The PDK used here is ASAP7 with modified .lib files: the timing, capacitance and power values were changed, while the .lef, .gds and wire RC files are unchanged. All results below are for the modified .lib, and differ from what the original PDK gives.

--- src/rtl/ocm_bus_initiator.sv ---
`default_nettype none
// ============================================================================
//  Module   : ocm_bus_initiator
//  Purpose  : Bus master for the OCM-style req/ack slot bus. Host-side
//             commands (read/write) are queued in a small FIFO and issued
//             one at a time as req/ack transactions. Each transaction
//             returns exactly one response pulse, which carries the read
//             data or a timeout status.
//  Ports    : clk, nreset           - clock, synchronous active-low reset
//             cmd_valid/ready/wrt/adr/data - host command push interface
//             rsp_valid/wrt/data/timeout   - one-cycle response pulse
//             busy                  - FIFO non-empty or transaction in flight
//             req/ack/wrt/adr/dbo/dbi      - slot bus master side
//  Revision : 1.0 - initial release
// ============================================================================
module ocm_bus_initiator #(
    parameter int FIFO_DEPTH = 4,   // power of two, 2..16
    parameter int TIMEOUT    = 255  // 1..255 cycles of req without ack
) (
    input  logic        clk,
    input  logic        nreset,
    // host command side
    input  logic        cmd_valid,
    output logic        cmd_ready,
    input  logic        cmd_wrt,
    input  logic [15:0] cmd_adr,
    input  logic [7:0]  cmd_data,
    // host response side
    output logic        rsp_valid,
    output logic        rsp_wrt,
    output logic [7:0]  rsp_data,
    output logic        rsp_timeout,
    output logic        busy,
    // slot bus
    output logic        req,
    input  logic        ack,
    output logic        wrt,
    output logic [15:0] adr,
    output logic [7:0]  dbo,
    input  logic [7:0]  dbi
);

    localparam int AW = $clog2(FIFO_DEPTH);
    localparam int CW = AW + 1;
    localparam int EW = 25;                         // {wrt, adr[15:0], data[7:0]}

    localparam logic [CW-1:0] c_full_cnt = CW'(FIFO_DEPTH);
    localparam logic [7:0]    c_timeout  = 8'(TIMEOUT);

    localparam logic [1:0] c_st_idle = 2'd0;
    localparam logic [1:0] c_st_req  = 2'd1;
    localparam logic [1:0] c_st_gap  = 2'd2;

    // ------------------------------------------------------------------
    // State
    // ------------------------------------------------------------------
    logic [EW-1:0] mem_q [FIFO_DEPTH];
    logic [EW-1:0] mem_d [FIFO_DEPTH];
    logic [AW-1:0] wr_ptr_q, wr_ptr_d;
    logic [AW-1:0] rd_ptr_q, rd_ptr_d;
    logic [CW-1:0] count_q,  count_d;

    logic [1:0]    state_q,  state_d;
    logic [7:0]    cnt_q,    cnt_d;
    logic          req_q,    req_d;
    logic          wrt_q,    wrt_d;
    logic [15:0]   adr_q,    adr_d;
    logic [7:0]    dbo_q,    dbo_d;

    logic          rsp_valid_q,   rsp_valid_d;
    logic          rsp_wrt_q,     rsp_wrt_d;
    logic [7:0]    rsp_data_q,    rsp_data_d;
    logic          rsp_timeout_q, rsp_timeout_d;

    logic          w_full;
    logic          w_empty;
    logic          w_push;
    logic          w_pop;
    logic [EW-1:0] w_head;

    assign w_full  = (count_q == c_full_cnt);
    assign w_empty = (count_q == '0);
    assign w_push  = cmd_valid && !w_full;
    assign w_head  = mem_q[rd_ptr_q];

    // ------------------------------------------------------------------
    // Next-state logic
    // ------------------------------------------------------------------
    always_comb begin
        state_d       = state_q;
        cnt_d         = cnt_q;
        req_d         = req_q;
        wrt_d         = wrt_q;
        adr_d         = adr_q;
        dbo_d         = dbo_q;
        rsp_valid_d   = 1'b0;               // response is a single-cycle pulse
        rsp_wrt_d     = rsp_wrt_q;
        rsp_data_d    = rsp_data_q;
        rsp_timeout_d = rsp_timeout_q;
        w_pop         = 1'b0;

        case (state_q)
            c_st_idle: begin
                if (!w_empty) begin
                    w_pop                = 1'b1;
                    {wrt_d, adr_d, dbo_d} = w_head;
                    req_d                = 1'b1;
                    cnt_d                = 8'd0;
                    state_d              = c_st_req;
                end
            end
            c_st_req: begin
                // ack takes priority over a timeout expiring on the same edge
                if (ack) begin
                    req_d         = 1'b0;
                    rsp_valid_d   = 1'b1;
                    rsp_wrt_d     = wrt_q;
                    rsp_timeout_d = 1'b0;
                    rsp_data_d    = wrt_q ? 8'h00 : dbi;
                    state_d       = c_st_gap;
                end else if (cnt_q == c_timeout) begin
                    req_d         = 1'b0;
                    rsp_valid_d   = 1'b1;
                    rsp_wrt_d     = wrt_q;
                    rsp_timeout_d = 1'b1;
                    rsp_data_d    = 8'hFF;
                    state_d       = c_st_gap;
                end else begin
                    cnt_d = cnt_q + 8'd1;
                end
            end
            c_st_gap: begin
                // one guaranteed req-low cycle so the slave cannot re-trigger
                state_d = c_st_idle;
            end
            default: begin
                req_d   = 1'b0;
                state_d = c_st_idle;
            end
        endcase
    end

    // FIFO bookkeeping; push and pop may coincide at any level below full
    always_comb begin
        mem_d    = mem_q;
        wr_ptr_d = wr_ptr_q;
        rd_ptr_d = rd_ptr_q;
        count_d  = count_q;
        if (w_push) begin
            mem_d[wr_ptr_q] = {cmd_wrt, cmd_adr, cmd_data};
            wr_ptr_d        = wr_ptr_q + AW'(1);
        end
        if (w_pop) begin
            rd_ptr_d = rd_ptr_q + AW'(1);
        end
        case ({w_push, w_pop})
            2'b10:   count_d = count_q + CW'(1);
            2'b01:   count_d = count_q - CW'(1);
            default: count_d = count_q;
        endcase
    end

    // ------------------------------------------------------------------
    // Registers
    // ------------------------------------------------------------------
    always_ff @(posedge clk) begin
        if (!nreset) begin
            wr_ptr_q      <= '0;
            rd_ptr_q      <= '0;
            count_q       <= '0;
            state_q       <= c_st_idle;
            cnt_q         <= 8'd0;
            req_q         <= 1'b0;
            wrt_q         <= 1'b0;
            adr_q         <= 16'h0000;
            dbo_q         <= 8'h00;
            rsp_valid_q   <= 1'b0;
            rsp_wrt_q     <= 1'b0;
            rsp_data_q    <= 8'h00;
            rsp_timeout_q <= 1'b0;
        end else begin
            wr_ptr_q      <= wr_ptr_d;
            rd_ptr_q      <= rd_ptr_d;
            count_q       <= count_d;
            state_q       <= state_d;
            cnt_q         <= cnt_d;
            req_q         <= req_d;
            wrt_q         <= wrt_d;
            adr_q         <= adr_d;
            dbo_q         <= dbo_d;
            rsp_valid_q   <= rsp_valid_d;
            rsp_wrt_q     <= rsp_wrt_d;
            rsp_data_q    <= rsp_data_d;
            rsp_timeout_q <= rsp_timeout_d;
        end
    end

    // Storage array needs no reset: entries are only read after being written
    always_ff @(posedge clk) begin
        mem_q <= mem_d;
    end

    // ------------------------------------------------------------------
    // Outputs
    // ------------------------------------------------------------------
    assign cmd_ready   = !w_full;
    assign busy        = !w_empty || (state_q != c_st_idle);
    assign req         = req_q;
    assign wrt         = wrt_q;
    assign adr         = adr_q;
    assign dbo         = dbo_q;
    assign rsp_valid   = rsp_valid_q;
    assign rsp_wrt     = rsp_wrt_q;
    assign rsp_data    = rsp_data_q;
    assign rsp_timeout = rsp_timeout_q;

endmodule
`default_nettype wire
--- config.mk ---
export PLATFORM = asap7
export DESIGN_NAME = ocm_bus_initiator
export DESIGN_NICKNAME = d
export VERILOG_FILES = /design/src/rtl/ocm_bus_initiator.sv
export SDC_FILE = /design/constraint.sdc
export NUM_CORES = 1
export LEC_CHECK = 0
export ABC_AREA = 1
export ABC_CLOCK_PERIOD_IN_PS = 398
export BUFFER_PORTS_ARGS = -buffer_cell BUFx4_ASAP7_75t_R
export CAP_MARGIN = 20
export CELL_PAD_IN_SITES_DETAIL_PLACEMENT = 0
export CELL_PAD_IN_SITES_GLOBAL_PLACEMENT = 2
export CORE_MARGIN = 1
export CORE_UTILIZATION = 40
export CORNER = TC
export DETAILED_ROUTE_END_ITERATION = 8
export PLACE_DENSITY_LB_ADDON = 0.12
export SETUP_SLACK_MARGIN = 30.0
export SLEW_MARGIN = 10
export SYNTH_ARGS = -nofsm -noshare
export SYNTH_HDL_FRONTEND = slang
export SYNTH_SLANG_ARGS = --single-unit
export TC_NLDM_LIB_FILES = /design/modified/asap7sc7p5t_AO_RVT_TT_nldm_211120.lib /design/modified/asap7sc7p5t_INVBUF_RVT_TT_nldm_220122.lib /design/modified/asap7sc7p5t_OA_RVT_TT_nldm_211120.lib /design/modified/asap7sc7p5t_SIMPLE_RVT_TT_nldm_211120.lib /design/modified/asap7sc7p5t_SEQ_RVT_TT_nldm_220123.lib
--- constraint.sdc ---
# times in ps, capacitances in fF
create_clock -name clk -period 398 [get_ports clk]
set_input_delay 79.6 -clock clk [delete_from_list [all_inputs] [get_ports clk]]
set_output_delay 79.6 -clock clk [all_outputs]
set_load 1 [all_outputs]
--- asap7_excerpts/config.mk ---
# Some lines of asap7/config.mk
# The design's config.mk overrides what is set with ?=.
export DONT_USE_CELLS          = *x1p*_ASAP7* *xp*_ASAP7*
export DONT_USE_CELLS          += SDF* ICG*
export IO_PLACER_H             ?= M4
export IO_PLACER_V             ?= M5
export PLACE_DENSITY ?= 0.60
export MIN_ROUTING_LAYER       ?= M2
export MIN_CLK_ROUTING_LAYER   ?= M4
export MAX_ROUTING_LAYER       ?= M7
--- asap7_excerpts/tech.lef ---
# Some lines of asap7/lef/asap7_tech_1x_201209.lef
LAYER M2
  TYPE ROUTING ;
  DIRECTION HORIZONTAL ;
  WIDTH 0.018 ;
  PITCH 0.045 0.036 ;
END M2
LAYER M3
  TYPE ROUTING ;
  DIRECTION VERTICAL ;
  PITCH 0.036 ;
  WIDTH 0.018 ;
END M3
LAYER M4
  TYPE ROUTING ;
  DIRECTION HORIZONTAL ;
  PITCH 0.048 ;
  WIDTH 0.024 ;
END M4
LAYER M5
  TYPE ROUTING ;
  DIRECTION VERTICAL ;
  PITCH 0.048 ;
  WIDTH 0.024 ;
END M5
LAYER M6
  TYPE ROUTING ;
  DIRECTION HORIZONTAL ;
  PITCH 0.064 ;
  WIDTH 0.032 ;
END M6
LAYER M7
  TYPE ROUTING ;
  DIRECTION VERTICAL ;
  PITCH 0.064 ;
  WIDTH 0.032 ;
  TYPE ROUTING ;
  DIRECTION VERTICAL ;
END M7
# Some lines of asap7/lef/asap7sc7p5t_28_R_1x_220121a.lef
SITE asap7sc7p5t
  CLASS CORE ;
  SIZE 0.054 BY 0.270 ;
END asap7sc7p5t
--- asap7_excerpts/setRC.tcl ---
# Some lines of asap7/setRC.tcl
# Resistance in kohm and capacitance in fF, per um of wire. Final timing uses extracted values instead.
set_layer_rc -layer M2 -resistance 4.62311E-02 -capacitance 1.84542E-01
set_layer_rc -layer M3 -resistance 3.63251E-02 -capacitance 1.53955E-01
set_layer_rc -layer M4 -resistance 2.03083E-02 -capacitance 1.89434E-01
set_layer_rc -layer M5 -resistance 1.93005E-02 -capacitance 1.71593E-01
set_layer_rc -layer M6 -resistance 1.18619E-02 -capacitance 1.76146E-01
set_layer_rc -layer M7 -resistance 1.25311E-02 -capacitance 1.47030E-01
set_wire_rc -signal -resistance 3.23151E-02 -capacitance 1.73323E-01
set_wire_rc -clock -resistance 5.13971E-02 -capacitance 1.44549E-01
--- asap7_excerpts/modified/cells.lib ---
/* modified .lib (not the original values) */
/* An excerpt, not the whole library; the values are the modified ones that the flow read. It holds,
   for a selection of cell families, the type with the most total area after synthesis of the first
   run. It also covers part of the worst setup path after layout of the first run. Some of that
   path's arcs have their delay table, with only the index points near the path's slews and loads.
   Further tables are examples, with their first few index points only. All files have the units and
   conditions of the first. Other cells, attributes and tables are omitted. */
/* /design/modified/asap7sc7p5t_AO_RVT_TT_nldm_211120.lib (modified) */
library (asap7sc7p5t_AO_RVT_TT_nldm_211120) {
  delay_model : table_lookup;
  capacitive_load_unit (1,ff);
  leakage_power_unit : "1pW";
  time_unit : "1ps";
  voltage_unit : "1V";
  nom_voltage : 0.7;
  lu_table_template (delay_template_7x7_x1) {
    variable_1 : input_net_transition;
    variable_2 : total_output_net_capacitance;
  }
  cell (AO21x1_ASAP7_75t_R) {
    area : 0.08748;
    leakage_power () {
      value : 110.413;
    }
    pin (Y) {
      direction : output;
      function : "(A1 * A2) + (B)";
      timing () {
        related_pin : "A1";
        timing_sense : positive_unate;
        timing_type : combinational;
        cell_rise (delay_template_7x7_x1) {
          index_1 ("5, 10, 20");
          index_2 ("0.72, 1.44, 2.88");
          values ( \
            "18.6796, 22.346, 29.0081", \
            "19.9208, 23.5854, 30.2414", \
            "22.2008, 25.8692, 32.5388" \
          );
        }
      }
    }
    pin (A1) {
      direction : input;
      capacitance : 0.628308;
    }
    pin (A2) {
      direction : input;
      capacitance : 0.644123;
    }
    pin (B) {
      direction : input;
      capacitance : 0.644933;
    }
  }
}
/* /design/modified/asap7sc7p5t_INVBUF_RVT_TT_nldm_220122.lib (modified) */
library (asap7sc7p5t_INVBUF_RVT_TT_nldm_211120) {
  lu_table_template (delay_template_7x7_x1) {
    variable_1 : input_net_transition;
    variable_2 : total_output_net_capacitance;
  }
  cell (BUFx4f_ASAP7_75t_R) {
    area : 0.11664;
    pin (Y) {
      direction : output;
      function : "A";
      timing () {
        related_pin : "A";
        timing_sense : positive_unate;
        timing_type : combinational;
        cell_fall (delay_template_7x7_x1) {
          index_1 ("20, 40, 80");
          index_2 ("2.88, 5.76");
          values ( \
            "23.6292, 26.719", \
            "30.0226, 33.2517", \
            "38.7869, 42.2399" \
          );
        }
      }
    }
    pin (A) {
      direction : input;
      capacitance : 0.773226;
    }
  }
  cell (BUFx6f_ASAP7_75t_R) {
    area : 0.1458;
    leakage_power () {
      value : 503.405;
    }
    pin (Y) {
      direction : output;
      function : "A";
    }
    pin (A) {
      direction : input;
      capacitance : 0.92621;
    }
  }
  cell (INVx1_ASAP7_75t_R) {
    area : 0.04374;
    leakage_power () {
      value : 51.6704;
    }
    pin (Y) {
      direction : output;
      function : "!A";
      timing () {
        related_pin : "A";
        timing_sense : negative_unate;
        timing_type : combinational;
        cell_fall (delay_template_7x7_x1) {
          index_1 ("40, 80, 160");
          index_2 ("0.72, 1.44");
          values ( \
            "12.2075, 16.3968", \
            "15.9689, 21.8205", \
            "20.717, 28.7398" \
          );
        }
      }
    }
    pin (A) {
      direction : input;
      capacitance : 0.638526;
    }
  }
}
/* /design/modified/asap7sc7p5t_OA_RVT_TT_nldm_211120.lib (modified) */
library (asap7sc7p5t_OA_RVT_TT_nldm_211120) {
  lu_table_template (delay_template_7x7_x1) {
    variable_1 : input_net_transition;
    variable_2 : total_output_net_capacitance;
  }
  power_lut_template (power_template_7x7_x1) {
    variable_1 : input_transition_time;
    variable_2 : total_output_net_capacitance;
  }
  cell (OAI21x1_ASAP7_75t_R) {
    area : 0.11664;
    leakage_power () {
      value : 215.731;
    }
    pin (Y) {
      direction : output;
      function : "(!A1 * !A2) + (!B)";
      timing () {
        related_pin : "A1";
        timing_sense : negative_unate;
        timing_type : combinational;
        cell_rise (delay_template_7x7_x1) {
          index_1 ("5, 10, 20");
          index_2 ("0.72, 1.44");
          values ( \
            "10.3316, 13.1814", \
            "11.8486, 14.727", \
            "14.9952, 18.023" \
          );
        }
      }
      internal_power () {
        related_pin : "B";
        when : "(!A1 * A2)";
        rise_power (power_template_7x7_x1) {
          index_1 ("5, 10");
          index_2 ("0.72, 1.44");
          values ( \
            "0.299214, 0.302428", \
            "0.290499, 0.296319" \
          );
        }
      }
    }
    pin (A1) {
      direction : input;
      capacitance : 1.13465;
    }
    pin (A2) {
      direction : input;
      capacitance : 0.971547;
    }
    pin (B) {
      direction : input;
      capacitance : 1.2757;
    }
  }
}
/* /design/modified/asap7sc7p5t_SIMPLE_RVT_TT_nldm_211120.lib (modified) */
library (asap7sc7p5t_SIMPLE_RVT_TT_nldm_211120) {
  lu_table_template (delay_template_7x7_x1) {
    variable_1 : input_net_transition;
    variable_2 : total_output_net_capacitance;
  }
  power_lut_template (power_template_7x7_x1) {
    variable_1 : input_transition_time;
    variable_2 : total_output_net_capacitance;
  }
  cell (AND3x1_ASAP7_75t_R) {
    area : 0.08748;
    leakage_power () {
      value : 79.6004;
    }
    pin (Y) {
      direction : output;
      function : "(A * B * C)";
      timing () {
        related_pin : "A";
        timing_sense : positive_unate;
        timing_type : combinational;
        cell_rise (delay_template_7x7_x1) {
          index_1 ("5, 10, 20");
          index_2 ("0.72, 1.44, 2.88");
          values ( \
            "19.9319, 23.3739, 29.2603", \
            "21.1111, 24.5961, 30.4149", \
            "23.7192, 27.1041, 32.9802" \
          );
        }
      }
    }
    pin (A) {
      direction : input;
      capacitance : 0.465906;
    }
    pin (B) {
      direction : input;
      capacitance : 0.436882;
    }
    pin (C) {
      direction : input;
      capacitance : 0.436309;
    }
  }
  cell (NAND2x1_ASAP7_75t_R) {
    area : 0.08748;
    leakage_power () {
      value : 115.869;
    }
    pin (Y) {
      direction : output;
      function : "(!A) + (!B)";
      timing () {
        related_pin : "A";
        timing_sense : negative_unate;
        timing_type : combinational;
        cell_rise (delay_template_7x7_x1) {
          index_1 ("5, 10, 20");
          index_2 ("0.72, 1.44, 2.88");
          values ( \
            "9.33939, 12.0072, 17.2105", \
            "10.8833, 13.6386, 18.8246", \
            "14.1756, 16.879, 22.1293" \
          );
        }
      }
      internal_power () {
        related_pin : "B";
        rise_power (power_template_7x7_x1) {
          index_1 ("5, 10");
          index_2 ("0.72, 1.44, 2.88");
          values ( \
            "0.160933, 0.167335, 0.17252", \
            "0.154602, 0.159617, 0.165419" \
          );
        }
      }
    }
    pin (A) {
      direction : input;
      capacitance : 0.821852;
    }
    pin (B) {
      direction : input;
      capacitance : 0.821975;
    }
  }
  cell (NOR2x1_ASAP7_75t_R) {
    area : 0.08748;
    leakage_power () {
      value : 98.4754;
    }
    pin (Y) {
      direction : output;
      function : "(!A * !B)";
      timing () {
        related_pin : "A";
        timing_sense : negative_unate;
        timing_type : combinational;
        cell_rise (delay_template_7x7_x1) {
          index_1 ("5, 10, 20");
          index_2 ("0.72, 1.44, 2.88");
          values ( \
            "11.0154, 14.3454, 20.9054", \
            "12.8, 16.1562, 22.7504", \
            "15.6334, 19.3681, 25.9976" \
          );
        }
      }
    }
    pin (A) {
      direction : input;
      capacitance : 0.831129;
    }
    pin (B) {
      direction : input;
      capacitance : 0.844259;
    }
  }
  cell (OR3x1_ASAP7_75t_R) {
    area : 0.08748;
    leakage_power () {
      value : 168.925;
    }
    pin (Y) {
      direction : output;
      function : "(A) + (B) + (C)";
      timing () {
        related_pin : "C";
        timing_sense : positive_unate;
        timing_type : combinational;
        cell_fall (delay_template_7x7_x1) {
          index_1 ("5, 10, 20");
          index_2 ("0.72, 1.44");
          values ( \
            "48.931, 55.1875", \
            "50.8795, 57.1739", \
            "54.5344, 60.82" \
          );
        }
      }
    }
    pin (A) {
      direction : input;
      capacitance : 0.65066;
    }
    pin (B) {
      direction : input;
      capacitance : 0.608368;
    }
    pin (C) {
      direction : input;
      capacitance : 0.608683;
    }
  }
}
/* /design/modified/asap7sc7p5t_SEQ_RVT_TT_nldm_220123.lib (modified) */
library (asap7sc7p5t_SEQ_RVT_TT_nldm_220123) {
  lu_table_template (delay_template_7x7) {
    variable_1 : input_net_transition;
    variable_2 : total_output_net_capacitance;
  }
  power_lut_template (passive_power_template_7x1) {
    variable_1 : input_transition_time;
  }
  cell (DFFHQNx1_ASAP7_75t_R) {
    area : 0.2916;
    leakage_power () {
      value : 379.066;
    }
    pin (QN) {
      direction : output;
      function : "IQN";
      timing () {
        related_pin : "CLK";
        timing_sense : non_unate;
        timing_type : rising_edge;
        cell_rise (delay_template_7x7) {
          index_1 ("10, 20");
          index_2 ("0.72, 1.44, 2.88, 5.76");
          values ( \
            "82.6392, 90.9325, 104.427, 127.047", \
            "88.1783, 96.474, 109.967, 132.589" \
          );
        }
      }
    }
    pin (CLK) {
      direction : input;
      capacitance : 0.555441;
      internal_power () {
        when : "(!D * !QN)";
        fall_power (passive_power_template_7x1) {
          index_1 ("5, 10");
          values ( \
            "0.780418, 0.775751" \
          );
        }
      }
    }
    pin (D) {
      direction : input;
      capacitance : 0.653822;
    }
    ff (IQN,IQNN) {
      clocked_on : "CLK";
      next_state : "!D";
    }
  }
}
# results with the modified .lib
# Cells and area after synthesis of the first run, for the excerpt's cell types
# synth_cell_usage
cell	count	area_um2
DFFHQNx1	154	44.906
OAI21x1	164	19.129
NAND2x1	176	15.396
INVx1	125	5.468
AO21x1	46	4.024
AND3x1	21	1.837
BUFx6f	12	1.750
NOR2x1	16	1.400
BUFx4f	9	1.050
OR3x1	1	0.087
types not in the excerpt (13)	136	15.542
all cells	860	110.589

# Worst setup path after layout of the first run, arc by arc
# With extracted wires. A load is pins plus wire; the timer also models wire resistance, so a delay can differ from the table's value at that load.
# layout_path_start
path_type	reg-to-output
launch_clk_at_ps	81.0
# layout_arcs
cell	arc	edges	wire_delay_in_ps	in_slew_ps	load_fF	arc_delay_ps	out_arrival_ps
DFFHQNx1	CLK to QN	rise to rise	0.0	19.7	2.79	108.8	189.8
INVx1	A to Y	rise to fall	0.2	62.3	0.64	13.7	203.7
OR3x1	C to Y	fall to fall	0.0	15.5	1.08	56.0	259.7
BUFx4f	A to Y	fall to fall	0.1	25.1	1.23	23.4	283.3
# layout_path_end
arrival_time_ps	283.4
t_required_ps	318.4
path_slack_ps	35.0

# results with the modified .lib
==> run_results.csv, run 1 <==
group,metric,value,unit
yosys,synth_top_cell_by_area,"DFFHQNx1_ASAP7_75t_R",
yosys,post_synth_main_area_contributors,"DFFHQNx1_ASAP7_75t_R (41%), OAI21x1_ASAP7_75t_R (17%), NAND2x1_ASAP7_75t_R (14%)",
worst_setup_path,timing.critical_path.buf_inv,2,
yosys,mappedNetlistArea,111,µm²
worst_setup_path,cpPeakStageDelay,109,ps
die,std_cell_rows,61,
die,fp.dieW,18.6,µm
worst_setup_path,worst_r2r_startpoint,"count_q[1]",
yosys,ys.flop_type,"DFFHQNx1_ASAP7_75t_R",
yosys,synth-seq-cells,154,
sta,fin_crit,363,ps
detailed_routing,vias_per_cell,6.46,
worst_setup_path,timing.critical_path.fanout_max,3,
clocking,cts_tree,"built",
clocking,sink_count,154,
yosys,post-synth-top-count-cell,"NAND2x1_ASAP7_75t_R",
power,clock_power_share,22.4,%
yosys,synthCells,860,
worst_setup_path,critical_path.reg2reg.endpoint,"mem_q[97]",
global_route,residual_overflow_from_global_routing,0,
die,chipHeight,18.6,µm
worst_setup_path,setup_slack_of_the_worst_register_to_register_path,50,ps
power,power.combinational.fraction,33.3,%
power,sw_frac_of_total,32.2,%
min_path,hold_start,"cmd_adr[10]",
worst_setup_path,crit_type,"flip-flop to output port",
detailed_routing,antenna_left,0,
sta,finClkSkew,5.95,ps
clocking,numCtsBuffers,17,
sta,timing.final.hold_violations,0,
global_route,grt_pass1_wl,3310,µm
detailed_routing,dr.first_iter.drc_count,96,
detailed_routing,detail_route.wirelength,2020,µm
place,portBuffers,75,
worst_setup_path,signal_arrival_time_at_the_worst_endpoint,283,ps
sta,final_max_slew_viol_count,0,
finish,final_nets,960,
finish,drive_above_1_share,20.1,%
yosys,postSynthAreaPerCell,0.129,µm²
min_path,hp-class,"input port to flip-flop",
place,dp_hpwl,1370,µm
sta,fin_setup_tns,0,ps
sta,unrepaired_setup_endpoints_after_global_routing,"yes",
worst_setup_path,crit_required,318,ps
global_route,m2_usage,16.6,%
worst_setup_path,worstSetupStartpointType,"flip-flop",
die,floorplan.io_pins,76,
power,cellLeakagePower,149,nW
finish,layout.filler_cells,1385,
yosys,post_synth_cell_types,23,
clocking,cts_hold_repair.buffers,0,
worst_setup_path,critPathCaptureType,"output port",
global_route,first_global_vias,6928,
power,p_int,0.00163,W
finish,num_antenna_cells,0,
yosys,synth_nets,897,
yosys,postSynth.asyncResetShare,0,%
power,ir_worst_vdd,8340,µV
sta,max-slew-margin-rel,55.4,%
place,place.gp.congestion,0.525,
finish,area_growth_syn_to_layout,12.7,%
clocking,htree_num_levels,4,
sta,final_min_period_over_clock_period,91.2,%
global_route,most_used_layer_global_route,"M2",
power,switching_power,0.000774,W
yosys,synth_top_area_share,40.6,%
sta,max_freq,2750,MHz
die,die_outline_area,347,µm²
yosys,post_synth_most_frequent_cells,"NAND2x1_ASAP7_75t_R (176), OAI21x1_ASAP7_75t_R (164), DFFHQNx1_ASAP7_75t_R (154)",
min_path,timing.hold.worst_path_depth,3,
global_route,grt_max_degree,71,
worst_setup_path,master_of_the_slowest_instance_on_the_critical_path,"DFFHQNx1_ASAP7_75t_R",
clocking,worst_skew_pair_latency,83,ps
worst_setup_path,critical-path-top-delay-family,"flip-flops",
clocking,ctsLongestPathBuffers,2,
yosys,yosysWarnings,1,
worst_setup_path,rr_worst_depth,8,
detailed_routing,vias,6839,
run_status,result_of_the_run,"completed",
power,seq_power_share,44.4,%
global_route,m4_usage_in_global_routing,2.11,%
detailed_routing,wl_per_cell,1.91,µm
finish,finalCoreUtilization,45.6,%
sta,finalSetupViolCount,0,
die,initial_core_util,40.5,%
die,coreArea,273,µm²
min_path,timing.hold.worst_endpoint,"mem_q[43]",
detailed_routing,detail_route.drc_violations,0,
worst_setup_path,timing.critical_path.from,"state_q[1]",
detailed_routing,drt_first_pass_iters,3,
yosys,post_synthesis_sequential_area_ratio,40.6,%
global_route,gr-usage-all-layers,7.46,%
sta,worst_slew_pin_slew,143,ps
global_route,use_m3,15.8,%
run,maxCapViolCount,0,
clocking,cts.root.buffer_cell,"BUFx4_ASAP7_75t_R",
clocking,clkTransAtPathRegs,21,ps
worst_setup_path,timing.critical_path.cells,"INVx1, OR3x1, BUFx4f",
power,power-per-cell-area,19300,mW/mm²
==> cell usage in the layout (no fill, tap or decap), types with 3 or more instances in the layout <==
cell type and count:
INVx1_ASAP7_75t_R 123, INVx6_ASAP7_75t_R 3, BUFx6f_ASAP7_75t_R 7, NOR2x1_ASAP7_75t_R 16
BUFx10_ASAP7_75t_R 16, NAND3x1_ASAP7_75t_R 15, AO21x1_ASAP7_75t_R 46, AND3x1_ASAP7_75t_R 21
DFFHQNx1_ASAP7_75t_R 152, AOI21x1_ASAP7_75t_R 34, OAI21x1_ASAP7_75t_R 164, INVx2_ASAP7_75t_R 6
AND2x2_ASAP7_75t_R 13, NOR2x2_ASAP7_75t_R 5, BUFx4_ASAP7_75t_R 75, BUFx3_ASAP7_75t_R 16
OA21x2_ASAP7_75t_R 22, NAND2x1_ASAP7_75t_R 176, NAND2x2_ASAP7_75t_R 9
==> worst max-delay path by stage <==
stage / end / slack [ps] / depth (start not counted)
after CTS: busy / 31 / 3
after detailed placement: mem_q[76] / 51 / 7
after floorplan: cnt_q[6] / 89 / 7
final: busy / 35 / 3
after global routing: busy / 26 / 3
after global placement: count_q[0] / 55 / 7
==> logic make-up after synthesis <==
kind of cell / Yosys count / share of synthesized area [%]
buffers and inverters: 183 / 10.7
flip-flops: 154 / 40.6
AND/OR/NAND/NOR: 257 / 22.1
AO/OA/AOI/OAI: 266 / 26.6
==> timing repair <==
item                       in CTS  in global routing
setup buffers                   5                  0
setup endpoints to repair       1                  2
pin swaps                       2                  1
gates resized for setup         0                  2
==> state kept, by name, summed over array words and instances, names as in the netlist, 2 cells and up <==
| name | flops |
|---|---|
| rsp_data | 8 |
| dbo | 8 |
| adr | 16 |
| state_q | 2 |
| wr_ptr_q | 2 |
| cnt_q | 8 |
| rd_ptr_q | 2 |
| count_q | 3 |
| mem_q | 100 |
==> layout make-up <==
class / instances / area (µm²) / area share (%)
repair buffers: 98 / 10.1 / 8.10
multi-input cells: 523 / 53.8 / 43.2
inverters: 129 / 5.74 / 4.61
flip-flops and latches: 154 / 45.0 / 36.1
well taps: 122 / 3.56 / 2.85
clock buffers: 19 / 4.01 / 3.22
clock inverters: 13 / 2.45 / 1.97
==> power by group through the flow <==
stage | sequential (W) | clock [W] | combinational (W)
floorplan | 0.00108 | 0 | 0.000666
global placement | 0.00110 | 0 | 0.000783
detailed placement | 0.00110 | 0 | 0.000790
CTS | 0.00107 | 0.000544 | 0.000809
global route | 0.00108 | 0.000557 | 0.000849
finish | 0.00107 | 0.000537 | 0.000799
==> per-layer routing <==
| layer | routed length [µm] | vias to the layer above |
|---|---|---|
| M5 | 60 | 0 |
| M1 | - | 2837 |
| M6 | 0 | 0 |
| M2 | 858 | 3747 |
| M3 | 1010 | 195 |
| M7 | 0 | - |
| M4 | 91 | 60 |
==> per-stage QoR <==
stage                     worst slack [ps]  power, W  area, µm²  instances  hold slack, ps
after detailed placement              50.7   0.00189        118       1021            83.2
after global placement                54.9   0.00188        118       1021            82.0
after CTS                             31.2   0.00242        125       1058            15.6
after global routing                  26.0   0.00248        125       1058            12.6
after floorplan                       88.5   0.00175        111        860            79.4
final                                 35.0   0.00240        125       1058            17.0
==> worst register-to-register path, delay by kind of cell (launching register included) <==
kind / cells / stage delay (ps)
buffers and inverters: 3 / 100
DFF: 1 / 99
AOI/OAI and AO/OA: 2 / 36
and+or+nand+nor: 3 / 87
No activity file was read; power rests on OpenSTA's default activity.
==> inputs of run 2 (changes only) <==
--- a/config.mk
+++ b/config.mk
@@ -15,7 +15,7 @@
 export CORE_UTILIZATION = 40
 export CORNER = TC
 export DETAILED_ROUTE_END_ITERATION = 8
-export PLACE_DENSITY_LB_ADDON = 0.12
+export PLACE_DENSITY = 0.89
 export SETUP_SLACK_MARGIN = 30.0
 export SLEW_MARGIN = 10
 export SYNTH_ARGS = -nofsm -noshare
# results with the modified .lib
==> run_results.csv, run 2 (synthesis results as in run 1) <==
group,metric,value,unit
die,initial_core_util,40.5,%
clocking,htree_num_levels,4,
detailed_routing,detail_route.drc_violations,0,
global_route,gr-usage-all-layers,6.88,%
place,dp_hpwl,1290,µm
min_path,timing.hold.worst_endpoint,"mem_q[76]",
min_path,timing.hold.worst_path_depth,3,
sta,finClkSkew,5.54,ps
detailed_routing,vias_per_cell,6.31,
sta,max_freq,2810,MHz
worst_setup_path,timing.critical_path.buf_inv,2,
worst_setup_path,master_of_the_slowest_instance_on_the_critical_path,"DFFHQNx1_ASAP7_75t_R",
min_path,hold_start,"cmd_data[1]",
finish,largest-register,"mem_q",
worst_setup_path,setup_slack_of_the_worst_register_to_register_path,65,ps
clocking,worst_skew_pair_latency,82,ps
detailed_routing,wl_per_cell,1.75,µm
worst_setup_path,critical-path-top-delay-family,"flip-flops",
finish,max_reg_flops,100,
finish,num_antenna_cells,0,
die,std_cell_rows,61,
finish,final_nets,962,
finish,mostFrequentLayoutCells,"NAND2x1_ASAP7_75t_R (176), OAI21x1_ASAP7_75t_R (164), DFFHQNx1_ASAP7_75t_R (152)",
clocking,clkTransAtPathRegs,19,ps
sta,fin_setup_tns,0,ps
die,die_outline_area,347,µm²
power,ir_worst_vdd,9980,µV
clocking,sink_count,154,
global_route,grt_pass1_wl,3060,µm
run,maxCapViolCount,0,
worst_setup_path,worstSetupStartpointType,"flip-flop",
detailed_routing,dr.first_iter.drc_count,72,
global_route,residual_overflow_from_global_routing,0,
sta,holdWs,19.8,ps
worst_setup_path,signal_arrival_time_at_the_worst_endpoint,277,ps
worst_setup_path,timing.critical_path.fanout_max,2,
detailed_routing,drt_first_pass_iters,3,
min_path,hp-class,"input port to flip-flop",
clocking,cts.root.buffer_cell,"BUFx4_ASAP7_75t_R",
sta,timing.final.hold_violations,0,
sta,worst_slew_pin_slew,149,ps
clocking,numCtsBuffers,17,
sta,final_min_period_over_clock_period,89.5,%
detailed_routing,detail_route.wirelength,1850,µm
worst_setup_path,rr_worst_depth,8,
power,cellLeakagePower,149,nW
die,floorplan.io_pins,76,
worst_setup_path,critical_path.reg2reg.endpoint,"mem_q[89]",
global_route,first_global_vias,6253,
worst_setup_path,worst_r2r_startpoint,"count_q[0]",
worst_setup_path,critPathCaptureType,"output port",
sta,final_max_slew_viol_count,0,
power,power-per-cell-area,19200,mW/mm²
sta,fin_crit,356,ps
detailed_routing,antenna_left,0,
power,finalPower,0.00239,W
detailed_routing,vias,6685,
finish,finalCoreUtilization,45.5,%
die,fp.dieW,18.6,µm
finish,area_growth_syn_to_layout,12.4,%
sta,max-slew-margin-rel,53.3,%
run_status,result_of_the_run,"completed",
die,coreArea,273,µm²
place,place.gp.congestion,0.523,
worst_setup_path,timing.critical_path.cells,"INVx2, OR3x1, BUFx4f",
worst_setup_path,cpPeakStageDelay,99,ps
place,portBuffers,75,
sta,unrepaired_setup_endpoints_after_global_routing,"yes",
worst_setup_path,crit_type,"flip-flop to output port",
die,chipHeight,18.6,µm
finish,layout_commonest_cell,"NAND2x1_ASAP7_75t_R",
clocking,ctsLongestPathBuffers,2,
sta,finalSetupViolCount,0,
clocking,cts_tree,"built",
global_route,grt_max_degree,71,
worst_setup_path,crit_required,318,ps
finish,drive_above_1_share,20.1,%
run 2: how the worst max path moves through the flow:
stage                    start   endpoint  slack, ps  depth (start not counted)
global route        count_q[2]       busy         28                          3
detailed placement  count_q[0]  mem_q[93]         59                          7
finish              state_q[0]       busy         42                          3
floorplan             cnt_q[0]   cnt_q[6]         89                          7
global placement    count_q[0]  mem_q[94]         60                          7
CTS                 count_q[2]       busy         33                          3
run 2: per-stage QoR:
stage / setup WS [ps] / cell area, µm² / instances
after global placement: 60.1 / 118 / 1022
after CTS: 32.6 / 124 / 1060
final: 41.8 / 124 / 1060
after global routing: 27.9 / 124 / 1060
after floorplan: 88.5 / 111 / 860
after detailed placement: 59.3 / 118 / 1022
run 2: power by group:
part           switching, W  total (W)  internal, W
registers         0.0000992    0.00107     0.000967
logic              0.000445   0.000803     0.000358
clock network      0.000210   0.000518     0.000308
run 2: routing by layer:
| layer | vias to the layer above | global-route usage [%] | routed length [µm] |
|---|---|---|---|
| M7 | - | 0 | 0 |
| M4 | 61 | 1.94 | 96 |
| M1 | 2841 | - | - |
| M6 | 0 | 0 | 0 |
| M3 | 196 | 12.9 | 863 |
| M5 | 0 | 2.27 | 61 |
| M2 | 3587 | 16.7 | 832 |
run 2: final cells by class:
cell class	instances	area [µm²]
timing repair buffer	100	10.3
clock buffer	19	4.01
fill	1443	149
clock inverter	13	1.90
sequential	154	45.0
tap	122	3.56
inverter	129	5.73
multi-input combinational	523	53.8
run 2: what timing repair did:
item,CTS,global route
setup endpoints to repair,1,1
pin swaps,2,2
resized for setup,0,1
setup buffers,6,0
hold buffers,0,0
run 2: worst min-delay path: cells and delay by family:
kind,cells,cell delay (ps)
AO/OA/AOI/OAI,1,8
buffers and inverters,1,25
AND/OR/NAND/NOR,1,12
==> inputs of run 3 (changes only) <==
--- a/config.mk
+++ b/config.mk
@@ -7,14 +7,14 @@
 export LEC_CHECK = 0
 export ABC_AREA = 1
 export ABC_CLOCK_PERIOD_IN_PS = 398
-export BUFFER_PORTS_ARGS = -buffer_cell BUFx4_ASAP7_75t_R
 export CAP_MARGIN = 20
 export CELL_PAD_IN_SITES_DETAIL_PLACEMENT = 0
 export CELL_PAD_IN_SITES_GLOBAL_PLACEMENT = 2
 export CORE_MARGIN = 1
-export CORE_UTILIZATION = 40
+export CORE_UTILIZATION = 42
 export CORNER = TC
 export DETAILED_ROUTE_END_ITERATION = 8
+export DONT_BUFFER_PORTS = 1
 export PLACE_DENSITY = 0.89
 export SETUP_SLACK_MARGIN = 30.0
 export SLEW_MARGIN = 10
# results with the modified .lib
==> run_results.csv, run 3 (synthesis results as in run 1) <==
group,metric,value,unit
detailed_routing,antenna_left,0,
sta,fin_crit,354,ps
sta,worst_slew_pin_slew,156,ps
sta,max_freq,2820,MHz
clocking,clkTransAtPathRegs,19,ps
sta,holdWs,5.97,ps
finish,drive_above_1_share,15.8,%
run_status,result_of_the_run,"completed",
die,die_outline_area,332,µm²
detailed_routing,dr.first_iter.drc_count,119,
place,portBuffers,0,
clocking,sink_count,154,
sta,max-slew-margin-rel,51.3,%
clocking,cts_tree,"built",
clocking,post_cts.resized_instances,0,
worst_setup_path,timing.critical_path.buf_inv,1,
worst_setup_path,timing.critical_path.fanout_max,3,
die,coreArea,258,µm²
place,dp_hpwl,1330,µm
sta,fin_setup_tns,0,ps
global_route,first_global_vias,6200,
power,cellLeakagePower,137,nW
finish,finalCoreUtilization,45.9,%
die,fp.dieW,18.2,µm
clocking,htree_num_levels,4,
worst_setup_path,crit_required,318,ps
detailed_routing,wl_per_cell,1.93,µm
global_route,gr-usage-all-layers,7.46,%
run,maxCapViolCount,0,
worst_setup_path,cpPeakStageDelay,112,ps
detailed_routing,vias,6573,
place,place.gp.congestion,0.534,
clocking,ctsLongestPathBuffers,2,
finish,mostFrequentLayoutCells,"NAND2x1_ASAP7_75t_R (176), OAI21x1_ASAP7_75t_R (164), DFFHQNx1_ASAP7_75t_R (152)",
sta,setup_ws,43.6,ps
sta,timing.final.hold_violations,0,
finish,area_growth_syn_to_layout,7.08,%
finish,layout.filler_cells,1353,
sta,final_max_slew_viol_count,0,
worst_setup_path,master_of_the_slowest_instance_on_the_critical_path,"DFFHQNx1_ASAP7_75t_R",
die,chipHeight,18.2,µm
worst_setup_path,worstSetupStartpointType,"flip-flop",
finish,num_antenna_cells,0,
finish,max_reg_flops,100,
sta,finClkSkew,4.64,ps
sta,finalSetupViolCount,0,
min_path,hp-class,"input port to flip-flop",
detailed_routing,detail_route.drc_violations,0,
power,power-per-cell-area,19500,mW/mm²
clocking,numCtsBuffers,17,
detailed_routing,drt_first_pass_iters,2,
worst_setup_path,critical-path-top-delay-family,"flip-flops",
sta,final_min_period_over_clock_period,89.0,%
worst_setup_path,crit_type,"flip-flop to output port",
worst_setup_path,timing.critical_path.cells,"INVx2, OR3x1",
place,pre_cts_ws,59.5,ps
die,std_cell_rows,59,
power,ir_worst_vdd,5420,µV
global_route,grt_max_degree,45,
sta,unrepaired_setup_endpoints_after_global_routing,"no",
detailed_routing,vias_per_cell,6.52,
die,initial_core_util,42.9,%
global_route,grt_pass1_wl,3130,µm
finish,layout_commonest_cell,"NAND2x1_ASAP7_75t_R",
worst_setup_path,critPathCaptureType,"output port",
clocking,cts.root.buffer_cell,"BUFx4_ASAP7_75t_R",
finish,final_nets,914,
clocking,worst_skew_pair_latency,80,ps
global_route,residual_overflow_from_global_routing,0,
die,floorplan.io_pins,76,
detailed_routing,detail_route.wirelength,1950,µm
finish,largest-register,"mem_q",
worst_setup_path,signal_arrival_time_at_the_worst_endpoint,275,ps
[run 3: worst min-delay path, delay by kind of cell]
kind / cells / cell delay (ps)
AOI/OAI and AO/OA: 2 / 23
buffers and inverters: 1 / 5
[run 3: worst paths after layout]
path,from,end,slack [ps],cells after the start
hold / removal,nreset,adr[5],6,3
hold reg to reg,mem_q[56],mem_q[56],82,1
setup / recovery,state_q[0],busy,44,2
setup reg to reg,count_q[1],mem_q[0],69,8
[run 3: what timing repair did]
action,in CTS,in global routing
endpoints found under the hold margin,117,2
setup buffers,3,0
hold buffers,27,2
endpoints found under the setup margin,1,0
[run 3: report_power, final]
part	total [W]	internal [W]	switching, W
Sequential	0.00107	0.000967	0.000103
Clock	0.000518	0.000308	0.000210
Combinational	0.000716	0.000278	0.000437
Total	0.00230	0.00155	0.000751
[run 3: per-stage QoR]
step / power (W) / cells / cell area, µm²
finish: 0.00230 / 1008 / 118
global route: 0.00238 / 1008 / 118
CTS: 0.00232 / 1006 / 118
detailed placement: 0.00180 / 944 / 110
global placement: 0.00180 / 944 / 110
floorplan: 0.00175 / 860 / 111
[run 3: per-layer routing]
metal  wire length, µm  global-route usage, %
M7                   0                      0
M2                 841                   18.2
M5                  63                   2.18
M4                 136                   2.24
M6                   0                      0
M3                 905                   14.1
[run 3: final cells by class]
| class | instances | area [µm²] | share of cell area, % |
|---|---|---|---|
| Tap cell | 118 | 3.44 | 2.91 |
| Clock buffer | 19 | 4.01 | 3.39 |
| Sequential cell | 154 | 45.0 | 38.0 |
| Inverter | 129 | 5.73 | 4.84 |
| Multi-Input combinational cell | 523 | 53.8 | 45.4 |
| Timing Repair Buffer | 52 | 4.59 | 3.88 |
| Clock inverter | 13 | 1.88 | 1.59 |
